--- src/rtl/hrm_dump_seq.sv ---
// Snapshot sequencer: freezes the HRM CPU, walks the dump mux and emits one
// framed byte stream (HEADER, PC, INSTR, REG, inbox, outbox, XOR checksum).
module hrm_dump_seq #(
    parameter int          FIFO_DEPTH  = 32,
    parameter logic [7:0]  HEADER      = 8'hA5,
    parameter int          FREEZE_WAIT = 2
) (
    input  logic       clk,
    input  logic       i_rst,
    input  logic       i_start,
    output logic       o_busy,
    output logic       o_done,
    output logic       o_freeze,
    output logic [2:0] o_dmp_chip_select,
    output logic [4:0] o_dmp_fifo_pos,
    input  logic [7:0] i_dmp_data,
    input  logic       i_dmp_valid,
    output logic [7:0] o_tx_data,
    output logic       o_tx_valid,
    input  logic       i_tx_ready
);

    localparam logic [2:0] CS_INBOX  = 3'd0;
    localparam logic [2:0] CS_OUTBOX = 3'd1;
    localparam logic [2:0] CS_PC     = 3'd2;
    localparam logic [2:0] CS_REG    = 3'd4;
    localparam logic [2:0] CS_INSTR  = 3'd5;
    localparam logic [5:0] DEPTH     = 6'(FIFO_DEPTH);
    localparam logic [4:0] LAST_POS  = 5'(FIFO_DEPTH - 1);
    localparam logic [7:0] WAIT_LEN  = 8'(FREEZE_WAIT);

    typedef enum logic [3:0] {
        S_IDLE, S_FREEZE, S_HDR, S_PC, S_INSTR, S_REG,
        S_SCAN_IN, S_CNT_IN, S_EMIT_IN,
        S_SCAN_OUT, S_CNT_OUT, S_EMIT_OUT,
        S_CKSUM, S_DONE
    } state_t;

    state_t     r_state, w_state_next;
    logic [7:0] r_wait, w_wait_next;
    logic       r_rd, w_rd_next;
    logic [2:0] r_sel, w_sel_next;
    logic [4:0] r_pos, w_pos_next;
    logic [5:0] r_cnt, w_cnt_next;
    logic [7:0] r_cksum, w_cksum_next;
    logic [7:0] r_tx_data, w_tx_data_next;
    logic       r_tx_valid, w_tx_valid_next;
    logic       r_busy, w_busy_next;
    logic       r_done, w_done_next;

    logic       w_hs;
    logic       w_is_read;
    logic       w_last_emit;
    logic [7:0] w_cksum_acc;
    logic [5:0] w_scan_cnt;

    assign w_hs        = r_tx_valid & i_tx_ready;
    assign w_cksum_acc = r_cksum ^ r_tx_data;
    assign w_last_emit = (({1'b0, r_pos} + 6'd1) == r_cnt);
    assign w_scan_cnt  = i_dmp_valid ? DEPTH : {1'b0, r_pos};
    assign w_is_read   = (r_state == S_PC) || (r_state == S_INSTR) || (r_state == S_REG) ||
                         (r_state == S_EMIT_IN) || (r_state == S_EMIT_OUT);

    always_comb begin
        w_state_next    = r_state;
        w_wait_next     = r_wait;
        w_rd_next       = r_rd;
        w_sel_next      = r_sel;
        w_pos_next      = r_pos;
        w_cnt_next      = r_cnt;
        w_cksum_next    = r_cksum;
        w_tx_data_next  = r_tx_data;
        w_tx_valid_next = r_tx_valid;
        w_busy_next     = r_busy;
        w_done_next     = 1'b0;

        // Two-cycle dump read: address held in the first cycle, data captured at the end of the second.
        if (w_is_read && !r_tx_valid) begin
            if (!r_rd) begin
                w_rd_next = 1'b1;
            end else begin
                w_rd_next       = 1'b0;
                w_tx_valid_next = 1'b1;
                w_tx_data_next  = i_dmp_data;
            end
        end

        case (r_state)
            S_IDLE: begin
                if (i_start) begin
                    w_state_next = S_FREEZE;
                    w_busy_next  = 1'b1;
                    w_wait_next  = 8'd0;
                    w_cksum_next = 8'd0;
                end
            end
            S_FREEZE: begin
                if (r_wait + 8'd1 >= WAIT_LEN) begin
                    w_state_next    = S_HDR;
                    w_tx_valid_next = 1'b1;
                    w_tx_data_next  = HEADER;
                end else begin
                    w_wait_next = r_wait + 8'd1;
                end
            end
            S_HDR: begin
                if (w_hs) begin
                    w_tx_valid_next = 1'b0;
                    w_sel_next      = CS_PC;
                    w_pos_next      = 5'd0;
                    w_rd_next       = 1'b0;
                    w_state_next    = S_PC;
                end
            end
            S_PC, S_INSTR, S_REG: begin
                if (w_hs) begin
                    w_tx_valid_next = 1'b0;
                    w_cksum_next    = w_cksum_acc;
                    if (r_state == S_PC) begin
                        w_sel_next   = CS_INSTR;
                        w_state_next = S_INSTR;
                    end else if (r_state == S_INSTR) begin
                        w_sel_next   = CS_REG;
                        w_state_next = S_REG;
                    end else begin
                        w_sel_next   = CS_INBOX;
                        w_pos_next   = 5'd0;
                        w_state_next = S_SCAN_IN;
                    end
                end
            end
            S_SCAN_IN, S_SCAN_OUT: begin
                if (!r_rd) begin
                    w_rd_next = 1'b1;
                end else begin
                    w_rd_next = 1'b0;
                    if (!i_dmp_valid || r_pos == LAST_POS) begin
                        w_cnt_next      = w_scan_cnt;
                        w_tx_valid_next = 1'b1;
                        w_tx_data_next  = {2'b00, w_scan_cnt};
                        w_pos_next      = 5'd0;
                        w_state_next    = (r_state == S_SCAN_IN) ? S_CNT_IN : S_CNT_OUT;
                    end else begin
                        w_pos_next = r_pos + 5'd1;
                    end
                end
            end
            S_CNT_IN, S_EMIT_IN: begin
                if (w_hs) begin
                    w_tx_valid_next = 1'b0;
                    w_cksum_next    = w_cksum_acc;
                    w_rd_next       = 1'b0;
                    if ((r_state == S_CNT_IN && r_cnt == 6'd0) ||
                        (r_state == S_EMIT_IN && w_last_emit)) begin
                        w_sel_next   = CS_OUTBOX;
                        w_pos_next   = 5'd0;
                        w_state_next = S_SCAN_OUT;
                    end else if (r_state == S_CNT_IN) begin
                        w_pos_next   = 5'd0;
                        w_state_next = S_EMIT_IN;
                    end else begin
                        w_pos_next = r_pos + 5'd1;
                    end
                end
            end
            S_CNT_OUT, S_EMIT_OUT: begin
                if (w_hs) begin
                    w_tx_valid_next = 1'b0;
                    w_cksum_next    = w_cksum_acc;
                    w_rd_next       = 1'b0;
                    if ((r_state == S_CNT_OUT && r_cnt == 6'd0) ||
                        (r_state == S_EMIT_OUT && w_last_emit)) begin
                        w_tx_valid_next = 1'b1;
                        w_tx_data_next  = w_cksum_acc;
                        w_state_next    = S_CKSUM;
                    end else if (r_state == S_CNT_OUT) begin
                        w_pos_next   = 5'd0;
                        w_state_next = S_EMIT_OUT;
                    end else begin
                        w_pos_next = r_pos + 5'd1;
                    end
                end
            end
            S_CKSUM: begin
                if (w_hs) begin
                    w_tx_valid_next = 1'b0;
                    w_busy_next     = 1'b0;
                    w_done_next     = 1'b1;
                    w_state_next    = S_DONE;
                end
            end
            S_DONE: begin
                w_sel_next   = CS_PC;
                w_pos_next   = 5'd0;
                w_state_next = S_IDLE;
            end
            default: w_state_next = S_IDLE;
        endcase
    end

    always_ff @(posedge clk) begin
        if (i_rst) begin
            r_state    <= S_IDLE;
            r_wait     <= 8'd0;
            r_rd       <= 1'b0;
            r_sel      <= CS_PC;
            r_pos      <= 5'd0;
            r_cnt      <= 6'd0;
            r_cksum    <= 8'd0;
            r_tx_data  <= 8'd0;
            r_tx_valid <= 1'b0;
            r_busy     <= 1'b0;
            r_done     <= 1'b0;
        end else begin
            r_state    <= w_state_next;
            r_wait     <= w_wait_next;
            r_rd       <= w_rd_next;
            r_sel      <= w_sel_next;
            r_pos      <= w_pos_next;
            r_cnt      <= w_cnt_next;
            r_cksum    <= w_cksum_next;
            r_tx_data  <= w_tx_data_next;
            r_tx_valid <= w_tx_valid_next;
            r_busy     <= w_busy_next;
            r_done     <= w_done_next;
        end
    end

    assign o_busy            = r_busy;
    assign o_done            = r_done;
    assign o_freeze          = r_busy;
    assign o_dmp_chip_select = r_sel;
    assign o_dmp_fifo_pos    = r_pos;
    assign o_tx_data         = r_tx_data;
    assign o_tx_valid        = r_tx_valid;

endmodule

--- config.mk ---
export PLATFORM = ihp-sg13g2
export DESIGN_NAME = hrm_dump_seq
export DESIGN_NICKNAME = d
export VERILOG_FILES = /design/src/rtl/hrm_dump_seq.sv
export SDC_FILE = /design/constraint.sdc
export NUM_CORES = 1
export LEC_CHECK = 0
export BUFFER_PORTS_ARGS = -buffer_cell sg13g2_buf_2
export CORE_MARGIN = 20
export CORE_UTILIZATION = 55
export DETAILED_ROUTE_END_ITERATION = 12
export PLACE_DENSITY = 0.87
export SYNTH_ARGS = -nofsm -noshare
export SYNTH_HDL_FRONTEND = slang
export SYNTH_SLANG_ARGS = --single-unit
export TNS_END_PERCENT = 100
--- constraint.sdc ---
create_clock -name clk -period 1.9 [get_ports clk]
set_clock_uncertainty 0.1 [all_clocks]
set_input_delay 0.38 -clock clk [delete_from_list [all_inputs] [get_ports clk]]
set_output_delay 0.38 -clock clk [all_outputs]
set_load 0.02 [all_outputs]
==> results by group, run 1 <==
Floorplanning
  – Initial Util: 0.5725
  – # Taps: 0
  – Die Area: 21220 um2
  – Die X-Extent: 145.7 um
  – Die Height: 145.7 um
  – IO Count: 33
  – Core ar.: 10730 um2
  – Row count: 27

Final layout
  – Reg area: 2253 um2
  – Final non-filler cell total: roughly 540
  – ANT cells: 0
  – Area growth, synth to finish: 11.26%
  – Fill cells: around 610
  – Area of the multi-input gates: 3393 um2
  – NumNets Final: 550
  – Share of cells above drive strength 1: 0.09683

Outcome
  – Outcome: finished, final reports clean

Drt
  – Routed len/inst: 23.54 um
  – DR pass1 iterations: 4
  – Total number of vias: 3434
  – DR iter-0 viols: 352
  – DR vias/cell: between 6 and 7
  – Metal4 WL post-DR: about 740 um
  – Routed Metal3 length: about 5300 um
  – # DRC: 0
  – Routed Wire Length: approximately 13000 um
  – Post-DRT Antenna Nets: 0
  – Metal2 WL: 6584 um

Pwr
  – Internal power contribution: 1.855 mW
  – Sw Share: 0.2932
  – Switching pwr: roughly 770 uW
  – Comb power frac: 0.305
  – Cell Pwr Density: about 380 nW/um2
  – Lkg Pwr: 260.9 nW
  – Clock Power Share: 0.150
  – Part of the power in registers: 0.545
  – Max IR drop VDD: 5.363 mV

Critical path
  – Critical path required time: around 1900 ps
  – Reg2Reg Depth: 8
  – Slowest cell delay on critical path: 240 ps
  – Crit. Startpoint: o_dmp_fifo_pos[1]
  – Worst path depth: 8
  – Worst reg2reg path startpoint: o_dmp_fifo_pos[1]
  – CP Capture Type: register
  – Crit path cell chain: buf_1, and2_1, a21oi_1, nor4_1, a22oi_1, nor2_2, a21oi_1, o21ai_1
  – Most Frequent Cell on Critical Path: a21oi_1
  – Worst R2R Setup Slack: approximately 130 ps
  – Worst EP arrival: approximately 1800 ps
  – CP Class: reg -> reg
  – Worst path buffer plus inverter count: 1
  – Maximum net fanout on the critical path: 7
  – Slowest CP cell: a22oi_1
  – CP endpoint: o_tx_data[6]
  – Worst path top cell family by delay: compound AO/OA/AOI/OAI gates
  – Setup crit start kind: register
  – RR Endpoint: o_tx_data[6]

STA
  – Min cycle time layout: roughly 1800 ps
  – Slack of the critical path: 131.5 ps
  – Pins over their slew limit: 0
  – Fmax: about 0.57 GHz
  – # setup viols final: 0
  – Aggregate negative setup slack: 0 ps
  – Fin. Hold Viols: 0
  – Hold_ws: 196.0 ps
  – Least-Margin Pin Slew: 375.4 ps
  – Fin crit share: 0.9308
  – Worst slew margin: 0.8503
  – Max-fanout violation count: 0
  – RSZ-0062 raised after global routing: no

Clocking
  – CTS Sinks: 46
  – Clock Latency Late Sink: 240 ps
  – CTS tree: done
  – Root buf cell: buf_4
  – Longest Clk Path Bufs: 2
  – CTS buffer count: 9
  – Clock H-tree levels: 3
  – Reg clk slew, reported paths: ~50 ps

Global route
  – Vias in the first global route: 3321
  – GRT Residual Overflow: 0
  – Tot GR Track Use: 0.08094
  – First-pass GRT wire length: 20220 um
  – Initial antenna violation count: 0
  – Largest net degree at the start of global routing: 9

Synthesis
  – Sequential area share after synthesis: 0.3670
  – YS warnings: 1
  – Yosys reg bits: 46
  – Yosys top cell by area: dfrbpq_1
  – Synth Flop Type: dfrbpq_1
  – Top cells by area, synth: dfrbpq_1 (37%), a21oi_1 (7.7%), nor2_1 (5.3%)
  – Mapped Cells: between 400 and 500
  – Synthesized area per cell: around 14 um2
  – Synth cell types: 33
  – Yosys top cell area share: 0.3670
  – Syn Std Cell Area: approximately 6000 um2

Hold path
  – Min-delay src: r_wait[2]
  – Worst Hold Class: reg -> reg

Placed design
  – Inst Count DP: 525
  – Port Buf Inserts: 32
  – Place WS: roughly 180 ps
  – GPL Wtd Cong: 0.5078
  – Post-DP HPWL: approximately 10000 um

Flow run
  – Max-cap viol count: 0
[power groups by stage]
stage / logic, mW / clock network, mW / registers [mW]
after floorplan: 0.593 / 0 / 1.43
after global placement: 0.762 / 0 / 1.45
after detailed placement: 0.781 / 0 / 1.45
after CTS: 0.784 / 0.407 / 1.43
after global routing: 0.871 / 0.447 / 1.43
final: 0.800 / 0.394 / 1.43
[layer usage]
| layer | share of wire | track usage |
|---|---|---|
| Metal3 | 0.42 | 0.1208 |
| Metal5 | 0 | 0 |
| Metal4 | 0.058 | 0.001298 |
| Metal2 | 0.52 | 0.2132 |
[final cells by class]
type | count | area share
multi-input cells | 341 | 0.4965
flip-flops and latches | 46 | 0.3298
repair buffers | 74 | 0.08895
tie cells | 46 | 0.04886
clock buffers | 9 | 0.01912
inverters | 19 | 0.01514
clock inverters | 2 | 0.001593
[flip-flops by register name (all words and copies together) (netlist names)]
signal	flops
r_cksum	8
r_rd	1
o_done	1
r_cnt	6
o_busy	1
o_dmp_fifo_pos	5
r_wait	8
r_state	4
o_tx_data	8
o_tx_valid	1
o_dmp_chip_select	3
[worst register-to-register path, stage by stage (launching register included)]
cell      delay (ps)
dfrbpq_1         220
buf_1            160
and2_1           150
a21oi_1          140
nor4_1           210
a22oi_1          240
nor2_2           210
a21oi_1          120
o21ai_1          100
[stage by stage]
step	power (mW)	instance area, um2	utilization
floorplan	2.027	6468	-
global placement	2.208	6682	0.6229
detailed placement	2.229	6682	0.6229
CTS	2.620	6824	0.6361
global route	2.753	6833	0.6369
finish	2.625	6833	0.6369
[layout by cell type (no fill, tap or decap), types with 10 or more instances in the layout]
cell / n
a21oi_1: 52
dfrbpq_1: 46
tiehi: 46
nor2_1: 45
buf_1: 38
buf_2: 35
nand2_1: 34
o21ai_1: 32
a22oi_1: 23
inv_1: 21
nor2b_1: 18
and2_1: 16
nor3_1: 13
nand3b_1: 13
a221oi_1: 12
mux2_1: 11
nand3_1: 10
buf_4: 10
[kinds of logic (layout without fill, tap and decap cells)]
logic type / Yosys count / after routing / share of synthesized area
simple gates: 190 / 190 / 0.2798
mux: 11 / 11 / 0.03250
flops: 46 / 46 / 0.3670
xor+xnor: 11 / 11 / 0.02600
compound gates: 129 / 129 / 0.2141
other cells: 1 / 46 / 0.001182
buf+inv: 59 / 104 / 0.07948
[how the worst min path moves through the flow]
stage,endpoint,depth (start not counted)
2_1_floorplan,r_wait[2],1
3_3_place_gp,r_cksum[6],2
3_5_place_dp,r_wait[4],1
4_1_cts,r_wait[6],1
5_1_grt,r_wait[2],1
6_report,r_wait[2],1
[synthesized netlist by cell type (12+ instances only)]
cell type	number
a21oi_1	52
dfrbpq_1	46
nor2_1	45
nand2_1	34
o21ai_1	32
a22oi_1	23
buf_1	23
inv_1	19
nor2b_1	18
and2_1	16
nand3b_1	13
nor3_1	13
a221oi_1	12
buf_2	12
[what timing repair did]
item                                    CTS  global route
hold buffers                              0             0
endpoints found under the setup margin    0             2
gates resized for setup                   0             0
setup buffers                             0             1
Note: power is estimated with default switching activity, not from simulation.
==> run 2: changes to the inputs <==
- MAX_ROUTING_LAYER: default -> Metal4
==> results by group, run 2 (synthesis results as in run 1) <==
Clocking
  – Clock H-tree levels: 3 (unchanged)
  – CTS buffer count: 9 (unchanged)
  – CTS Sinks: 46 (unchanged)
  – Post-CTS Hold Buffers: 0 (unchanged)
  – Clock Latency Late Sink: 230 ps (about the same)
  – Reg clk slew, reported paths: 50 ps (about the same)
  – Root buf cell: buf_4
  – Longest Clk Path Bufs: 2 (unchanged)
  – CTS resizes: 0 (unchanged)
  – CTS tree: done

Final layout
  – Most common cell after layout, fill and taps aside: a21oi_1
  – Share of cells above drive strength 1: 0.09683 (unchanged)
  – Fill cells: 613 (unchanged)
  – Util after Layout: 0.6369 (unchanged)
  – Reg area: 2253 um2 (unchanged)
  – Area of the multi-input gates: 3393 um2 (unchanged)
  – Area growth, synth to finish: 11.26% (unchanged)
  – ANT cells: 0 (unchanged)
  – Commonest non-fill, non-tap cells in the layout: a21oi_1 (52), dfrbpq_1 (46), tiehi (46)
  – Final non-filler cell total: 537 (unchanged)
  – NumNets Final: 550 (unchanged)

Pwr
  – Internal power contribution: 1.855 mW (about the same)
  – Comb power frac: 0.305 (about the same)
  – Lkg Pwr: 260.9 nW (unchanged)
  – Max IR drop VDD: 5.346 mV (-0.31%)
  – Clock Power Share: 0.149 (about the same)
  – Part of the power in registers: 0.546 (about the same)
  – Cell Pwr Density: 384.3 nW/um2 (about the same)
  – Sw Share: 0.2934 (about the same)
  – Switching pwr: 770.5 uW (about the same)

Drt
  – Total number of vias: 3466 (+0.93%)
  – Routed Metal3 length: 5391 um (+1.3%)
  – Routed len/inst: 23.61 um (+0.28%)
  – Metal2 WL: 6590 um (about the same)
  – Routed Wire Length: 12680 um (+0.28%)
  – DR vias/cell: 6.454 (+0.93%)
  – DR pass1 iterations: 5 (+1)
  – # DRC: 0 (unchanged)
  – DR iter-0 viols: 327 (-7.1%)
  – Top Layer Used: Metal4
  – Post-DRT Antenna Nets: 0 (unchanged)
  – Metal4 WL post-DR: 696 um (-5.4%)

Critical path
  – Worst EP arrival: 1780 ps (about the same)
  – Slowest cell delay on critical path: 280 ps (+40 ps)
  – CP Class: reg -> reg
  – Slowest CP cell: dfrbpq_1
  – Critical path required time: 1900 ps (about the same)
  – Worst reg2reg path startpoint: o_dmp_fifo_pos[3]
  – Worst path buffer plus inverter count: 0 (-1)
  – Maximum net fanout on the critical path: 8 (+1)
  – Crit. Startpoint: o_dmp_fifo_pos[3]
  – Crit path cell chain: nand4_1, o21ai_1, and4_1, a22oi_1, nor2_2, a21oi_1, o21ai_1
  – Most Frequent Cell on Critical Path: o21ai_1
  – Worst path depth: 7 (-1)
  – CP endpoint: o_tx_data[6]
  – Worst R2R Setup Slack: 130 ps (about the same)
  – CP Capture Type: register
  – Setup crit start kind: register
  – Reg2Reg Depth: 7 (-1)
  – Worst path top cell family by delay: simple AND/OR/NAND/NOR gates
  – RR Endpoint: o_tx_data[6]

STA
  – Fmax: 0.5635 GHz (-0.34%)
  – Least-Margin Pin Slew: 379.5 ps (+4.087 ps)
  – Fin. Hold Viols: 0 (unchanged)
  – RSZ-0062 raised after global routing: no
  – Max-fanout violation count: 0 (unchanged)
  – Min cycle time layout: 1775 ps (+6.066 ps)
  – Fin crit share: 0.9340 (+0.003193)
  – Worst slew margin: 0.8486 (-0.001630)
  – Slack of the critical path: 125.4 ps (-6.066 ps)
  – Aggregate negative setup slack: 0 ps (unchanged)
  – # setup viols final: 0 (unchanged)
  – Pins over their slew limit: 0 (unchanged)

Floorplanning
  – Row count: 27 (unchanged)
  – Die Area: 21220 um2 (unchanged)
  – Die X-Extent: 145.7 um (unchanged)
  – Core ar.: 10730 um2 (unchanged)
  – # Taps: 0 (unchanged)
  – Initial Util: 0.5725 (unchanged)
  – IO Count: 33 (unchanged)
  – Die Height: 145.7 um (unchanged)

Flow run
  – Max-cap viol count: 0 (unchanged)

Placed design
  – Place WS: 176.9 ps (unchanged)
  – Inst Count DP: 525 (unchanged)
  – GPL Wtd Cong: 0.6274 (+24%)
  – Post-DP HPWL: 10020 um (unchanged)
  – Port Buf Inserts: 32 (unchanged)

Global route
  – Initial antenna violation count: 0 (unchanged)
  – GRT Residual Overflow: 0 (unchanged)
  – Largest net degree at the start of global routing: 9 (unchanged)
  – Tot GR Track Use: 0.1128 (+0.03189)
  – First-pass GRT wire length: 20250 um (+0.14%)
  – Vias in the first global route: 3341 (+0.60%)

Hold path
  – Worst Hold Class: reg -> reg

Outcome
  – Outcome: finished, final reports clean
## run 2: stage by stage
step	power, mW	hold WS (ps)	cell area (um2)
2_1_floorplan	2.027	163.2	6468
3_3_place_gp	2.208	173.2	6682
3_5_place_dp	2.229	186.5	6682
4_1_cts	2.620	200.6	6824
5_1_grt	2.754	208.3	6833
6_report	2.626	196.5	6833
## run 2: layer usage
metal   up-vias  global-route usage
Metal1     1734                   -
Metal2     1581              0.2116
Metal3      151              0.1225
Metal5        -                   -
Metal4        0            0.001298
## run 2: cell type report
cell class / instances / share of cell area
Timing Repair Buffer: 74 / 0.08895
Inverter: 19 / 0.01514
Multi-Input combinational cell: 341 / 0.4965
Sequential cell: 46 / 0.3298
Clock buffer: 9 / 0.01912
Clock inverter: 2 / 0.001593
Tie cell: 46 / 0.04886
## run 2: worst reg2reg max path, delay by kind of cell (launching register included)
family	cells	stage delay, ps
AO/OA/AOI/OAI	4	560
flip-flops	1	280
AND/OR/NAND/NOR	3	710
## run 2: worst min path at each step
stage	from	to	depth (start not counted)
floorplan	r_wait[2]	r_wait[2]	1
global placement	r_cksum[6]	r_cksum[6]	2
detailed placement	r_wait[4]	r_wait[4]	1
CTS	r_wait[6]	r_wait[6]	1
global route	i_rst	r_cnt[2]	2
finish	r_wait[2]	r_wait[2]	1
## run 2: repair_timing
action | CTS | global route
hold endpoints to repair | 0 | 0
setup buffers | 0 | 1
endpoints found under the setup margin | 0 | 2
## run 2: power by group through the flow
stage	Combinational (mW)	Sequential (mW)	Clock, mW
after global routing	0.871	1.43	0.448
after detailed placement	0.781	1.45	0
after floorplan	0.593	1.43	0
final	0.802	1.43	0.391
after CTS	0.784	1.43	0.407
after global placement	0.762	1.45	0
==> run 3: changes to the inputs <==
- CAP_MARGIN: default -> 20
- CORE_ASPECT_RATIO: default -> 1.25
- PLACE_DENSITY: 0.87 -> 0.9
- clock period: 1.9 -> 1.6 ns (I/O delays scaled with it)
==> results by group, run 3 (synthesis results as in run 1) <==
Hold path
  – Hold path endpoint: r_wait[3]
  – Hold Path Stages: 1 (unchanged)
  – Min-delay src: r_wait[3]
  – Worst Hold Class: reg -> reg

Floorplanning
  – Die Area: 21270 um2 (+0.24%)
  – # Taps: 0 (unchanged)
  – IO Count: 33 (unchanged)
  – Die Height: 158.1 um (+8.6%)
  – Die X-Extent: 134.5 um (-7.7%)
  – Core ar.: 10670 um2 (-0.56%)
  – Row count: 30 (+11%)
  – Initial Util: 0.5757 (+0.003213)

Flow run
  – Max-cap viol count: 0 (unchanged)

Drt
  – Metal4 WL post-DR: 1300 um (+87%)
  – DR iter-0 viols: 369 (+13%)
  – Routed len/inst: 24.00 um (+1.6%)
  – Top Layer Used: Metal4
  – DR vias/cell: 6.567 (+1.8%)
  – DR pass1 iterations: 5 (unchanged)
  – Routed Wire Length: 13700 um (+8.1%)
  – Total number of vias: 3750 (+8.2%)
  – Routed Metal3 length: 5255 um (-2.5%)
  – Metal2 WL: 7146 um (+8.4%)
  – Post-DRT Antenna Nets: 0 (unchanged)
  – # DRC: 0 (unchanged)

Clocking
  – Longest Clk Path Bufs: 2 (unchanged)
  – CTS buffer count: 9 (unchanged)
  – Root buf cell: buf_4
  – CTS Sinks: 46 (unchanged)
  – Clock H-tree levels: 3 (unchanged)
  – Post-CTS Hold Buffers: 0 (unchanged)
  – Clock Latency Late Sink: 230 ps (about the same)
  – CTS tree: done
  – Reg clk slew, reported paths: 50 ps (about the same)

STA
  – Min cycle time layout: 1609 ps (-165.9 ps)
  – Worst slew margin: 0.8772 (+0.02855)
  – Max-fanout violation count: 0 (unchanged)
  – Fin. Hold Viols: 0 (unchanged)
  – Fin crit share: 1.005 (+0.07147)
  – Pins over their slew limit: 0 (unchanged)
  – Slack of the critical path: -8.734 ps (-134.1 ps)
  – Fmax: 0.6216 GHz (+10%)
  – # setup viols final: 2 (+2)
  – RSZ-0062 raised after global routing: yes
  – Least-Margin Pin Slew: 307.9 ps (-71.59 ps)
  – Aggregate negative setup slack: -14.00 ps (-14.00 ps)

Final layout
  – ANT cells: 0 (unchanged)
  – Commonest non-fill, non-tap cells in the layout: buf_1 (59), a21oi_1 (48), tiehi (46)
  – Share of cells above drive strength 1: 0.1506 (+0.05378)
  – Area growth, synth to finish: 17.46%
  – Most common cell after layout, fill and taps aside: buf_1
  – NumNets Final: 584 (+6.2%)

Pwr
  – Max IR drop VDD: 4.866 mV (-9.0%)
  – Cell Pwr Density: 445.3 nW/um2 (+16%)
  – Lkg Pwr: 247.5 nW (-5.2%)

Global route
  – Vias in the first global route: 3417 (+2.3%)
  – GRT Residual Overflow: 0 (unchanged)
  – Largest net degree at the start of global routing: 9 (unchanged)
  – Initial antenna violation count: 0 (unchanged)
  – First-pass GRT wire length: 21040 um (+3.9%)
  – Tot GR Track Use: 0.1217 (+0.008848)

Outcome
  – Failing checks: setup timing
  – Outcome: complete, but fails checks

Critical path
  – Slowest CP cell: a221oi_1
  – Slowest cell delay on critical path: 290 ps (about the same)
  – Setup crit start kind: register
  – Reg2Reg Depth: 10 (+3)
  – Critical path required time: 1610 ps (-290 ps)
  – Worst path buffer plus inverter count: 3 (+3)
  – Maximum net fanout on the critical path: 7 (-1)
  – CP Class: reg -> reg
  – Worst path top cell family by delay: compound AO/OA/AOI/OAI gates
  – Most Frequent Cell on Critical Path: a221oi_1
  – Worst EP arrival: 1620 ps (-160 ps)
  – RR Endpoint: o_tx_data[2]
  – Worst R2R Setup Slack: -9 ps (-130 ps)
  – Crit path cell chain: xnor2_1, a221oi_1, buf_1, nor4_2, a22oi_1, buf_2, buf_8, nor2_2, a221oi_1, a21oi_1
  – CP Capture Type: register
  – Worst reg2reg path startpoint: o_dmp_fifo_pos[1]

Placed design
  – Post-DP HPWL: 10430 um (+4.1%)
  – Place WS: -14.87 ps (-191.8 ps)
  – GPL Wtd Cong: 0.6198 (-1.2%)
  – Port Buf Inserts: 32 (unchanged)
-- run 3: routing by layer --
metal,vias to the layer above,global-route usage
Metal2,1700,0.2435
Metal5,-,-
Metal1,1805,-
Metal4,0,0.003855
Metal3,245,0.1187
-- run 3: worst max-delay path by stage --
stage	from	end	slack (ps)	cells past startpoint
floorplan	o_dmp_fifo_pos[2]	r_state[0]	50	9
global placement	o_dmp_fifo_pos[0]	o_tx_data[7]	70	8
detailed placement	o_dmp_fifo_pos[1]	o_tx_data[7]	-10	8
CTS	o_dmp_fifo_pos[2]	o_dmp_chip_select[2]	3	7
global route	o_dmp_fifo_pos[2]	r_state[0]	-100	8
finish	o_dmp_fifo_pos[1]	o_tx_data[2]	-9	10
-- run 3: power breakdown --
group          internal [mW]  switching (mW)
clock network          0.211           0.259
logic                  0.399           0.636
registers               1.64          0.0638
total                   2.25           0.958
-- run 3: per-stage QoR --
step | total power [mW] | cells | hold WS, ps | cell area, um2 | util
6_report | 3.213 | 571 | 188.9 | 7214 | 0.6762
5_1_grt | 3.369 | 571 | 203.4 | 7214 | 0.6762
4_1_cts | 3.177 | 556 | 189.2 | 7009 | 0.6570
3_5_place_dp | 2.709 | 545 | 176.4 | 6857 | 0.6427
3_3_place_gp | 2.676 | 545 | 172.5 | 6857 | 0.6427
2_1_floorplan | 2.407 | 492 | 163.2 | 6468 | -
-- run 3: what timing repair did --
item,in CTS,in global routing
cloned,0,0
endpoints found under the hold margin,0,0
setup buffers,0,15
pin swaps,2,17
resized for setup,3,25
setup endpoints to repair,5,32
-- run 3: layout make-up --
type	instances	area, um2
Tie cell	46	333.8
Inverter	19	105.2
Clock buffer	9	130.6
Timing Repair Buffer	108	912.6
Multi-Input combinational cell	341	3453
Fill cell	556	3455
Clock inverter	2	10.89
Sequential cell	46	2268
